**src/rtl/onn_pattern_loader.sv**
```systemverilog
// Streams a stored (optionally noise-masked) binary pattern into the ONN input shift chain
// as a valid/ready beat stream, LANES bits per beat.
module onn_pattern_loader #(
  parameter int N_BITS    = 60,
  parameter int N_IMG     = 8,
  parameter int IMG_W     = (N_IMG > 1) ? $clog2(N_IMG) : 1,
  parameter int LANES     = 1,
  parameter int MSB_FIRST = 1,
  parameter logic [N_IMG*N_BITS-1:0] PATTERNS = '0
) (
  input  logic              sclk,
  input  logic              rst_n,
  input  logic [IMG_W-1:0]  img_no,
  input  logic [N_BITS-1:0] noise_mask,
  input  logic              re,
  input  logic              start,
  input  logic              ready,
  output logic [LANES-1:0]  data_out,
  output logic              load,
  output logic              busy,
  output logic              done,
  output logic              err
);

  localparam int NBEATS = N_BITS / LANES;
  localparam int CW     = $clog2(NBEATS + 1);

  generate
    if ((N_BITS % LANES) != 0) begin : g_lane_check
      $error("onn_pattern_loader: N_BITS must be a multiple of LANES");
    end
  endgenerate

  typedef enum logic [1:0] {IDLE, ARMED, SHIFT} state_t;

  state_t            state, state_n;
  logic [N_BITS-1:0] shreg, shreg_n;
  logic [CW-1:0]     cnt, cnt_n;
  logic              done_n, err_n;

  logic [N_BITS-1:0] rom_word, loaded, reversed, stream_word;
  logic              img_bad, accept, last_beat;

  // The shift register always holds the pattern in stream order (earliest bit at the top),
  // so LSB-first streaming is just a bit reversal at load time.
  always_comb begin
    rom_word = '0;
    for (int i = 0; i < N_IMG; i++) begin
      if (32'(img_no) == 32'(i)) rom_word = PATTERNS[i*N_BITS +: N_BITS];
    end
    img_bad = (32'(img_no) >= 32'(N_IMG));
    loaded  = rom_word ^ noise_mask;
    reversed = '0;
    for (int i = 0; i < N_BITS; i++) reversed[i] = loaded[N_BITS-1-i];
    stream_word = (MSB_FIRST != 0) ? loaded : reversed;
  end

  assign load      = (state == SHIFT) && start;
  assign busy      = (state != IDLE);
  assign data_out  = load ? shreg[N_BITS-1 -: LANES] : '0;
  assign accept    = load && ready && !re;
  assign last_beat = (cnt == CW'(NBEATS - 1));

  always_ff @(posedge sclk or negedge rst_n) begin
    if (!rst_n) begin
      state <= IDLE;
      shreg <= '0;
      cnt   <= '0;
      done  <= 1'b0;
      err   <= 1'b0;
    end else begin
      state <= state_n;
      shreg <= shreg_n;
      cnt   <= cnt_n;
      done  <= done_n;
      err   <= err_n;
    end
  end

  // A new request overrides everything, including a stream in progress.
  always_comb begin
    state_n = state;
    shreg_n = shreg;
    cnt_n   = cnt;
    done_n  = 1'b0;
    err_n   = err;
    if (re) begin
      shreg_n = stream_word;
      cnt_n   = '0;
      state_n = ARMED;
      err_n   = img_bad;
    end else begin
      case (state)
        ARMED: if (start) state_n = SHIFT;
        SHIFT: begin
          if (accept) begin
            shreg_n = shreg << LANES;
            cnt_n   = cnt + CW'(1);
            if (last_beat) begin
              state_n = IDLE;
              done_n  = 1'b1;
            end
          end
        end
        default: state_n = state;
      endcase
    end
  end

endmodule

```
**config.mk**
```make
export PLATFORM = asap7
export DESIGN_NAME = onn_pattern_loader
export DESIGN_NICKNAME = d
export VERILOG_FILES = /design/src/rtl/onn_pattern_loader.sv
export SDC_FILE = /design/constraint.sdc
export NUM_CORES = 1
export LEC_CHECK = 0
export ABC_AREA = 0
export BUFFER_PORTS_ARGS = -buffer_cell BUFx2_ASAP7_75t_R
export CAP_MARGIN = 20
export CORE_UTILIZATION = 56
export CORNER = BC
export DETAILED_ROUTE_END_ITERATION = 12
export GPL_TIMING_DRIVEN = 0
export PLACE_DENSITY_LB_ADDON = 0.05
export SYNTH_ARGS = -nofsm -noshare
export SYNTH_HDL_FRONTEND = slang
export SYNTH_SLANG_ARGS = --single-unit
```
**constraint.sdc**
```tcl
# times in ps, capacitances in fF
create_clock -name sclk -period 220 [get_ports sclk]
set_input_delay 33 -clock sclk [delete_from_list [all_inputs] [get_ports sclk]]
set_output_delay 33 -clock sclk [all_outputs]
set_load 5 [all_outputs]
```
==> results of run 1 <==
## timing repair
action | CTS | global route
endpoints found under the hold margin | 5 | 29
setup buffers | 0 | 0
hold buffers | 5 | 29
endpoints found under the setup margin | 0 | 0
gates resized for setup | 0 | 0
## logic make-up (layout without fill, tap and decap cells)
| kind of cell | Yosys count | after routing | share of synthesized area |
|---|---|---|---|
| AO/OA/AOI/OAI | 74 | 74 | 0.216 |
| other | 2 | 70 | 0.00170 |
| flip-flops | 69 | 69 | 0.508 |
| XOR/XNOR | 1 | 1 | 0.00312 |
| AND/OR/NAND/NOR | 86 | 86 | 0.150 |
| buffers and inverters | 85 | 203 | 0.121 |
## metal layers
layer	wire length [µm]	track usage	up-vias
M1	-	-	1378
M2	365	0.201	1981
M3	470	0.170	233
M4	78	0.0282	57
M5	57	0.0413	0
M6	0	0	0
M7	0	0	-
## layout by cell type, fill, tap and decap left out, types with 4 or more instances in the layout
cell type | Yosys | routed
AND4x1 | 4 | 4
AO21x1 | 6 | 6
AO221x2 | 50 | 50
NOR2x1 | 59 | 59
OR3x1 | 4 | 4
AOI211x1 | 4 | 4
BUFx12f | 8 | 8
OR2x2 | 4 | 4
DFFASRHQNx1 | 69 | 69
AND3x1 | 4 | 4
TIEHIx1 | 1 | 69
NAND2x1 | 4 | 4
AO221x1 | 5 | 5
INVx1 | 59 | 59
BUFx2 | 11 | 125
## power groups by stage
stage / logic (mW) / clock network, mW / registers, mW
finish: 0.204 / 0.276 / 0.439
global route: 0.215 / 0.295 / 0.442
CTS: 0.193 / 0.277 / 0.439
detailed placement: 0.190 / 0 / 0.450
global placement: 0.188 / 0 / 0.450
floorplan: 0.143 / 0 / 0.446
## sequential cells by signal (all words and copies together) (netlist names)
register,flops
state,2
done,1
shreg,60
cnt,6
## per-stage QoR
step | hold slack [ps] | setup WS, ps | utilization
floorplan | 16.1 | 49.7 | -
global route | 0.0527 | 3.03 | 0.723
global placement | 47.0 | 42.3 | 0.680
finish | 3.71 | 10.4 | 0.723
CTS | 0.213 | 9.62 | 0.699
detailed placement | 47.0 | 43.3 | 0.680
## cell type report
type | instances | area, µm²
buffer | 23 | 3.43
clock buffer | 13 | 1.11
clock inverter | 3 | 0.233
fill | 484 | 25.0
inverter | 62 | 2.81
multi-input combinational | 161 | 19.0
sequential | 69 | 26.2
tap | 70 | 2.04
tie | 70 | 3.06
timing repair buffer | 102 | 7.44
## worst reg2reg max path, delay by kind of cell (launching register included)
| kind | cells | stage delay (ps) |
|---|---|---|
| flip-flops | 1 | 55 |
| AND/OR/NAND/NOR | 3 | 88 |
| XOR/XNOR | 1 | 26 |
## how the worst max path moves through the flow
| stage | start | end | slack [ps] | cells past startpoint |
|---|---|---|---|---|
| detailed placement | cnt[0] | cnt[5] | 43 | 4 |
| CTS | state[1] | data_out | 10 | 5 |
| finish | state[1] | data_out | 10 | 5 |
| floorplan | cnt[0] | cnt[5] | 50 | 4 |
| global route | state[1] | data_out | 3 | 5 |
| global placement | re | shreg[20] | 42 | 6 |
==> run summary, run 1 <==
========================================================================================
Result of the run ......................................................... finished clean
Leading cell types by total area after synthesis .......................... DFFASRHQNx1, AO221x2, NOR2x1, INVx1, BUFx12f
Setup TNS after final layout ..............................................         0 ps
Achievable frequency ......................................................     4770 MHz
Nets ......................................................................          566
Gpl congestion ............................................................        0.527
Start point of the worst hold path ........................................ noise_mask[40]
Share of synthesized area occupied by flip-flops and latches ..............        0.508
Number of buffers and inverters on the critical path ......................            3
Headroom to the max-slew limit ............................................        0.279
Final design area excluding fillers .......................................     65.3 µm²
Ratio of cells with drive above 1 in the final layout .....................        0.412
Fraction of synthesized cell area taken by the top area cell type .........        0.508
Setup repair after global routing missed its margin .......................           no
Drt total wl ..............................................................       971 µm
Die X .....................................................................      11.6 µm
Final critical-path required period .......................................       210 ps
Post-synth top area cell ..................................................  DFFASRHQNx1
Setup-violating endpoint count in the final report ........................            0
Switching power summed over all nets ......................................     0.293 mW
Max Buffers Root-to-Sink ..................................................            2
Detailed-router iteration count before antenna repair .....................            4
Internal power of the cells ...............................................     0.626 mW
Post-route ant nets .......................................................            0
Worst endpoint required time ..............................................       187 ps
Number of warning messages in the yosys log ...............................            1
Cts bufs inserted .........................................................            9
Area grow syn2layout ......................................................        26.8%
Setup CP Type ............................................................. flop to primary output
Endpoint class of the critical path ....................................... primary output
Number of rows created at floorplan .......................................           35
Number of standard cells in the layout, taps in and fillers out ...........          573
Number of different library cells in the post-synthesis netlist ...........           32
Slack of the worst reg-to-reg path ........................................        40 ps
Total I/O pin count .......................................................           73
Source-to-sink clock delay at the later pin of the worst-skew pair ........        46 ps
Number of hold violations in the final report .............................            0
Reg2reg end ...............................................................       cnt[5]
Top-count cell post-synth .................................................  DFFASRHQNx1
Path depth of the worst reg2reg path ......................................            4
Pin slew with the least headroom to its limit .............................       231 ps
Pleak .....................................................................      26.9 nW
Crit start category .......................................................         flop
Top flip-flop cell by instance count after synthesis ......................  DFFASRHQNx1
Fraction of registers with async set/reset ................................         1.00
Initial Utilization .......................................................        0.570
Seq cells post-synth ......................................................           69
Final Slew Violations .....................................................            0
Number of instances in the synthesized netlist ............................          317
Number of DRC markers in iteration 0 ......................................          172
Global routing usage summed across all routing layers .....................       0.0889
R2R Path Start ............................................................       cnt[0]
Total power after layout ..................................................     0.919 mW
Total Die Area ............................................................      134 µm²
Category of cells accounting for the largest share of critical-path delay .   flip-flops
Number of levels the H-tree was split into ................................            3
Global-route wire length before repair ....................................      1540 µm
Commonest cells post-synth ................................................ DFFASRHQNx1, INVx1, NOR2x1, AO221x2, BUFx2
Crit-path cells ........................................................... BUFx6f, INVx6, AND3x1, AND2x2, BUFx2
Switching portion of total power ..........................................        0.319
Syn Std Cell Area .........................................................     51.5 µm²
Leftover overflow at the end of global routing ............................            0
Worst-path fanout max .....................................................            7
Placed standard-cell area .................................................     61.5 µm²
Clock tree root buffer cell ...............................................        BUFx2
Routed wire per std cell ..................................................      1.69 µm
Crit-path max cell delay ..................................................        46 ps
Vias ......................................................................         3649
Chip height ...............................................................      11.6 µm
TritonCTS clock tree ......................................................         done
Number of buffers inserted by port buffering ..............................           68
Slowest cell on crit path .................................................  DFFASRHQNx1
Worst EP arrival ..........................................................       177 ps
Max-cap violations ........................................................            0
Clk pwr share .............................................................        0.300
Mean instance size in the synthesized netlist .............................    0.162 µm²
Cell count after placement ................................................          523
Power per cell area ....................................................... 14100 nW/µm²
Fin Clk Skew ..............................................................      4.33 ps
Number of global-route vias before repair .................................         3424
Max IR drop VDD ...........................................................      4.46 mV
Number of vias per cell after detailed routing ............................         6.37
Sequential share of power .................................................        0.478
Remaining design rule violation count .....................................            0
Power share of the combinational group ....................................        0.222
Number of stages on the worst hold path ...................................            2
Clock Sinks ...............................................................           69
Count of inserted antenna diode cells .....................................            0
DP HPWL ...................................................................       684 µm
Share of the cycle needed by the critical path after routing ..............        0.953
Clock slew seen by the registers of the worst setup and hold paths ........        26 ps
Endpoint with the worst hold slack ........................................    shreg[40]
Standard cell core area ...................................................     90.3 µm²
Hold crit path type ....................................................... input pin to flop
Pin count of the biggest net entering global routing ......................           70
========================================================================================
Power figures use the tool's default switching activity.
==> run 2, diff against run 1 <==
--- a/config.mk
+++ b/config.mk
@@ -8,9 +8,11 @@
 export ABC_AREA = 0
 export BUFFER_PORTS_ARGS = -buffer_cell BUFx2_ASAP7_75t_R
 export CAP_MARGIN = 20
-export CORE_UTILIZATION = 56
+export CORE_UTILIZATION = 30
 export CORNER = BC
+export CTS_CLUSTER_DIAMETER = 15
 export DETAILED_ROUTE_END_ITERATION = 12
+export GPL_ROUTABILITY_DRIVEN = 0
 export GPL_TIMING_DRIVEN = 0
 export PLACE_DENSITY_LB_ADDON = 0.05
 export SYNTH_ARGS = -nofsm -noshare
==> run summary, run 2 (same netlist as run 1, synthesis figures left out) <==
====================================================================================
Final design area excluding fillers ...................................     66.5 µm²   was 65.3 µm²
Crit-path max cell delay ..............................................        44 ps   was 46 ps
Final critical-path required period ...................................       208 ps   was 210 ps
Register ranked first by flip-flop count ..............................        shreg   unchanged
Number of hold violations in the final report .........................            0   unchanged
Number of buffers inserted by port buffering ..........................           68   unchanged
Pin count of the biggest net entering global routing ..................           70   unchanged
Area grow syn2layout ..................................................        29.2%   was 26.8%
Post-route ant nets ...................................................            0   unchanged
Crit-path cells ....................................................... BUFx6f, INVx6, AND3x1, AND2x2, BUFx2   unchanged
Number of vias per cell after detailed routing ........................         6.16   was 6.37
Leftover overflow at the end of global routing ........................            0   unchanged
Total I/O pin count ...................................................           73   unchanged
Share of the cycle needed by the critical path after routing ..........        0.946   was 0.953
Headroom to the max-slew limit ........................................        0.644   was 0.279
Number of gates given a new drive strength after cts ..................            0   unchanged
Fin Clk Skew ..........................................................      3.66 ps   was 4.33 ps
Worst EP arrival ......................................................       175 ps   was 177 ps
Number of levels the H-tree was split into ............................            3   unchanged
Cts bufs inserted .....................................................            9   unchanged
Setup repair after global routing missed its margin ...................           no   unchanged
Fill cell count .......................................................          867   was 484
Number of buffers added for setup after CTS ...........................            0   unchanged
Remaining design rule violation count .................................            0   unchanged
Final Slew Violations .................................................            0   unchanged
Clock tree root buffer cell ...........................................        BUFx4   was BUFx2
Clock slew seen by the registers of the worst setup and hold paths ....        19 ps   was 26 ps
Global-route wire length before repair ................................      1730 µm   was 1540 µm
Number of standard cells in the layout, taps in and fillers out .......          596   was 573
Nets ..................................................................          563   was 566
Number of rows created at floorplan ...................................           48   was 35
Largest registers ranked by flip-flop count ........................... shreg x60, cnt x6, state x2   unchanged
Routed wire per std cell ..............................................      1.90 µm   was 1.69 µm
Drt total wl ..........................................................      1140 µm   was 971 µm
Count of inserted antenna diode cells .................................            0   unchanged
Cell count after placement ............................................          549   was 523
Number of buffers inserted for hold repair after clock tree synthesis .            7   was 5
Global Route M4 Usage .................................................       0.0182   was 0.0282
Placed standard-cell area .............................................     62.2 µm²   was 61.5 µm²
Setup CP Type ......................................................... flop to primary output   unchanged
Max-cap violations ....................................................            0   unchanged
Achievable frequency ..................................................     4810 MHz   was 4770 MHz
Detailed-router iteration count before antenna repair .................            4   unchanged
Chip height ...........................................................      15.1 µm   was 11.6 µm
Number of flip-flops under the largest register name ..................           60   unchanged
DP HPWL ...............................................................       758 µm   was 684 µm
Number of DRC markers in iteration 0 ..................................          156   was 172
Clock Sinks ...........................................................           69   unchanged
M2 Use GR .............................................................        0.151   was 0.201
Global routing usage summed across all routing layers .................       0.0615   was 0.0889
Endpoint class of the critical path ................................... primary output   unchanged
Setup TNS after final layout ..........................................         0 ps   unchanged
Worst-path fanout max .................................................            7   unchanged
Crit start category ...................................................         flop   unchanged
Initial Utilization ...................................................        0.304   was 0.570
Worst endpoint required time ..........................................       187 ps   about the same
Power per cell area ................................................... 15200 nW/µm²   was 14100 nW/µm²
Setup-violating endpoint count in the final report ....................            0   unchanged
TritonCTS clock tree ..................................................         done   unchanged
Max Buffers Root-to-Sink ..............................................            2   unchanged
Source-to-sink clock delay at the later pin of the worst-skew pair ....        48 ps   was 46 ps
Pin slew with the least headroom to its limit .........................       114 ps   was 231 ps
Highest-count cells in the layout ignoring fill and taps .............. BUFx2, DFFASRHQNx1, TIEHIx1   unchanged
Slowest cell on crit path .............................................  DFFASRHQNx1   unchanged
Number of global-route vias before repair .............................         3374   was 3424
Vias ..................................................................         3673   was 3649
Layer with the highest usage after global routing .....................           M2   unchanged
Hold crit path type ................................................... input pin to async pin   was input pin to flop
Die X .................................................................      15.1 µm   was 11.6 µm
Total Die Area ........................................................      228 µm²   was 134 µm²
Ratio of cells with drive above 1 in the final layout .................        0.408   was 0.412
Pleak .................................................................      27.6 nW   was 26.9 nW
Standard cell core area ...............................................      169 µm²   was 90.3 µm²
Max IR drop VDD .......................................................      3.19 mV   was 4.46 mV
Leading cell type in the layout, fill and taps excluded ...............        BUFx2   unchanged
Result of the run ..................................................... finished clean   unchanged
M3 Usage GRT ..........................................................        0.106   was 0.170
====================================================================================
-- run 2: cell count changes in the layout (fill, tap and decap cells not counted) --
cell | previous run | this run
BUFx4 | 0 | 9
BUFx16f | 0 | 1
INVx5 | 0 | 1
INVx3 | 2 | 1
BUFx12 | 1 | 2
INVx4 | 1 | 2
BUFx2 | 125 | 110
-- run 2: metrics by stage --
| stage | hold WS, ps | util | total power [mW] | setup slack (ps) |
|---|---|---|---|---|
| floorplan | 16.1 | - | 0.588 | 49.7 |
| global placement | 46.8 | 0.367 | 0.642 | 35.6 |
| detailed placement | 47.3 | 0.367 | 0.642 | 37.4 |
| CTS | 0.159 | 0.381 | 1.01 | 8.58 |
| global route | 0.112 | 0.393 | 1.04 | 3.96 |
| finish | 2.52 | 0.393 | 1.01 | 12.0 |
-- run 2: final timing paths --
| path | slack [ps] | start | endpoint | depth (start not counted) |
|---|---|---|---|---|
| worst max-delay path | 12 | state[1] | data_out | 5 |
| worst min-delay path | 3 | rst_n | shreg[15] | 1 |
| worst max register to register | 38 | cnt[0] | cnt[5] | 4 |
| worst min register to register | 51 | shreg[33] | shreg[34] | 2 |
| max in group asynchronous | 147 | rst_n | shreg[44] | 2 |
| min in group sclk | 3 | noise_mask[45] | shreg[45] | 2 |
-- run 2: cell type report --
| class | instances | area, µm² | area share |
|---|---|---|---|
| tap | 96 | 2.80 | 0.0421 |
| clock buffer | 12 | 1.46 | 0.0219 |
| timing repair buffer | 99 | 7.46 | 0.112 |
| buffer | 23 | 3.43 | 0.0515 |
| clock inverter | 4 | 0.350 | 0.00526 |
| tie | 70 | 3.06 | 0.0460 |
| multi-input combinational | 161 | 19.0 | 0.286 |
| sequential | 69 | 26.2 | 0.393 |
| inverter | 62 | 2.81 | 0.0423 |
-- run 2: where the power goes --
| group | total (mW) | leakage, nW | internal (mW) | switching, mW |
|---|---|---|---|---|
| clock | 0.363 | 1.45 | 0.176 | 0.187 |
| sequential | 0.440 | 7.90 | 0.408 | 0.0314 |
| combinational | 0.206 | 18.3 | 0.110 | 0.0966 |
-- run 2: layer usage --
metal | part of all wire | wire length [µm]
M2 | 0.43 | 493
M3 | 0.45 | 508
M4 | 0.070 | 80
M5 | 0.047 | 53
M6 | 0 | 0
M7 | 0 | 0
-- run 2: worst max-delay path, delay by kind of cell, from the launching register on --
| kind | cells | cell delay (ps) |
|---|---|---|
| buffers and inverters | 3 | 46 |
| flip-flops | 1 | 43 |
| AND/OR/NAND/NOR | 2 | 36 |
==> run 3, diff against run 2 <==
--- a/config.mk
+++ b/config.mk
@@ -10,6 +10,7 @@
 export CAP_MARGIN = 20
 export CORE_UTILIZATION = 30
 export CORNER = BC
+export CTS_BUF_LIST = BUFx8_ASAP7_75t_R
 export CTS_CLUSTER_DIAMETER = 15
 export DETAILED_ROUTE_END_ITERATION = 12
 export GPL_ROUTABILITY_DRIVEN = 0
==> run summary, run 3 (same netlist as run 1, synthesis figures left out) <==
========================================================================================
Total Die Area ............................................................      228 µm²   unchanged
Switching portion of total power ..........................................        0.310   was 0.312
Result of the run ......................................................... finished clean   unchanged
Vias ......................................................................         3554   was 3673
TritonCTS clock tree ......................................................         done   unchanged
Final Slew Violations .....................................................            0   unchanged
Sequential share of power .................................................        0.428   was 0.436
Standard cell core area ...................................................      169 µm²   unchanged
Number of buffers inserted for hold repair after clock tree synthesis .....            0   was 7
Cell count after placement ................................................          549   unchanged
Leading cell type in the layout, fill and taps excluded ...................        BUFx2   unchanged
Die X .....................................................................      15.1 µm   unchanged
Total I/O pin count .......................................................           73   unchanged
Final critical-path required period .......................................       200 ps   was 208 ps
Headroom to the max-slew limit ............................................        0.642   was 0.644
Internal power of the cells ...............................................     0.711 mW   was 0.694 mW
Number of buffers and inverters on the critical path ......................            3   unchanged
Pin slew with the least headroom to its limit .............................       115 ps   was 114 ps
Slowest cell on crit path .................................................  DFFASRHQNx1   unchanged
Worst endpoint required time ..............................................       187 ps   about the same
Count of inserted antenna diode cells .....................................            0   unchanged
Worst-path fanout max .....................................................            7   unchanged
Clock tree root buffer cell ...............................................        BUFx8   was BUFx4
Fin Clk Skew ..............................................................      2.47 ps   was 3.66 ps
Nets ......................................................................          533   was 563
Switching power summed over all nets ......................................     0.320 mW   was 0.315 mW
Endpoint class of the critical path ....................................... primary output   unchanged
Number of vias per cell after detailed routing ............................         6.28   was 6.16
Largest registers ranked by flip-flop count ............................... shreg x60, cnt x6, state x2   unchanged
Share of the cycle needed by the critical path after routing ..............        0.910   was 0.946
Setup repair after global routing missed its margin .......................           no   unchanged
Max Buffers Root-to-Sink ..................................................            2   unchanged
Ratio of cells with drive above 1 in the final layout .....................        0.368   was 0.408
Setup-violating endpoint count in the final report ........................            0   unchanged
Detailed-router iteration count before antenna repair .....................            4   unchanged
Max-cap violations ........................................................            0   unchanged
Routed wire per std cell ..................................................      1.98 µm   was 1.90 µm
Number of hold violations in the final report .............................            0   unchanged
Number of gates given a new drive strength after cts ......................            0   unchanged
Power share of the combinational group ....................................        0.189   was 0.205
Setup CP Type ............................................................. flop to primary output   unchanged
Total power after layout ..................................................      1.03 mW   was 1.01 mW
Register ranked first by flip-flop count ..................................        shreg   unchanged
Minimum hold slack ........................................................      3.93 ps   was 2.52 ps
Area grow syn2layout ......................................................        25.5%   was 29.2%
Source-to-sink clock delay at the later pin of the worst-skew pair ........        41 ps   was 48 ps
Global-route wire length before repair ....................................      1730 µm   about the same
Pin count of the biggest net entering global routing ......................           70   unchanged
Number of standard cells in the layout, taps in and fillers out ...........          566   was 596
Number of rows created at floorplan .......................................           48   unchanged
Chip height ...............................................................      15.1 µm   unchanged
Max IR drop VDD ...........................................................      3.90 mV   was 3.19 mV
Hold crit path type ....................................................... input pin to flop   was input pin to async pin
Achievable frequency ......................................................     4990 MHz   was 4810 MHz
Worst EP arrival ..........................................................       167 ps   was 175 ps
Number of flip-flops under the largest register name ......................           60   unchanged
Crit-path max cell delay ..................................................        42 ps   was 44 ps
Number of levels the H-tree was split into ................................            3   unchanged
Highest-count cells in the layout ignoring fill and taps .................. BUFx2, DFFASRHQNx1, TIEHIx1   unchanged
Initial Utilization .......................................................        0.304   unchanged
Pleak .....................................................................      26.6 nW   was 27.6 nW
DP HPWL ...................................................................       758 µm   unchanged
Post-route ant nets .......................................................            0   unchanged
Leftover overflow at the end of global routing ............................            0   unchanged
Clk pwr share .............................................................        0.383   was 0.360
Remaining design rule violation count .....................................            0   unchanged
Crit start category .......................................................         flop   unchanged
Clock Sinks ...............................................................           69   unchanged
Crit-path cells ........................................................... BUFx6f, INVx6, AND3x1, AND2x2, BUFx2   unchanged
Number of global-route vias before repair .................................         3345   was 3374
Global routing usage summed across all routing layers .....................       0.0613   was 0.0615
Drt total wl ..............................................................      1120 µm   was 1140 µm
Pre-CTS WS ................................................................      37.4 ps   unchanged
Power per cell area ....................................................... 16000 nW/µm²   was 15200 nW/µm²
Worst Slack Setup Final ...................................................      19.8 ps   was 12.0 ps
Clock slew seen by the registers of the worst setup and hold paths ........        12 ps   was 19 ps
Number of DRC markers in iteration 0 ......................................          119   was 156
Number of buffers inserted by port buffering ..............................           68   unchanged
Setup TNS after final layout ..............................................         0 ps   unchanged
Category of cells accounting for the largest share of critical-path delay . buffers and inverters   unchanged
Cts bufs inserted .........................................................            9   unchanged
Number of buffers added for setup after CTS ...............................            0   unchanged
========================================================================================
[run 3: cell types whose count changed in the layout (fill, tap and decap cells not counted)]
| cell | previous run | this run |
|---|---|---|
| BUFx12 | 2 | 0 |
| BUFx2 | 110 | 79 |
| BUFx4 | 9 | 0 |
| BUFx8 | 0 | 9 |
| INVx1 | 59 | 60 |
| INVx2 | 2 | 4 |
[run 3: power by group through the flow]
stage	logic [mW]	registers (mW)	clock network, mW
after CTS	0.193	0.443	0.404
final	0.195	0.442	0.395
after global placement	0.192	0.450	0
after detailed placement	0.192	0.450	0
after floorplan	0.143	0.446	0
after global routing	0.205	0.444	0.418
[run 3: path summary, 6_finish.rpt]
check                       endpoint      startpoint  cells past startpoint  slack (ps)
setup / recovery            data_out        state[1]                      5          20
hold / removal             shreg[58]  noise_mask[58]                      2           4
setup reg to reg              cnt[5]          cnt[0]                      4          39
hold reg to reg            shreg[34]       shreg[33]                      2          51
max in group asynchronous  shreg[44]           rst_n                      2         140
min in group asynchronous  shreg[15]           rst_n                      1          12
[run 3: area by class of cell]
type	instances	area [µm²]
buffer	23	3.43
multi-input combinational	161	19.0
sequential	69	26.2
fill	858	105
timing repair buffer	69	5.28
tap	96	2.80
inverter	62	2.81
clock buffer	9	1.57
tie	70	3.06
clock inverter	7	0.510
[run 3: metal layers]
| metal | up-vias | global-route usage | wire (µm) |
|---|---|---|---|
| M7 | - | 0 | 0 |
| M4 | 50 | 0.0189 | 85 |
| M2 | 1987 | 0.151 | 489 |
| M3 | 203 | 0.105 | 491 |
| M6 | 0 | 0 | 0 |
| M1 | 1312 | - | - |
| M5 | 2 | 0.0292 | 55 |
[run 3: through the flow]
step	instance area, µm²	util
finish	64.6	0.382
global route	64.6	0.382
CTS	64.3	0.380
detailed placement	62.2	0.367
global placement	62.2	0.367
floorplan	54.5	-
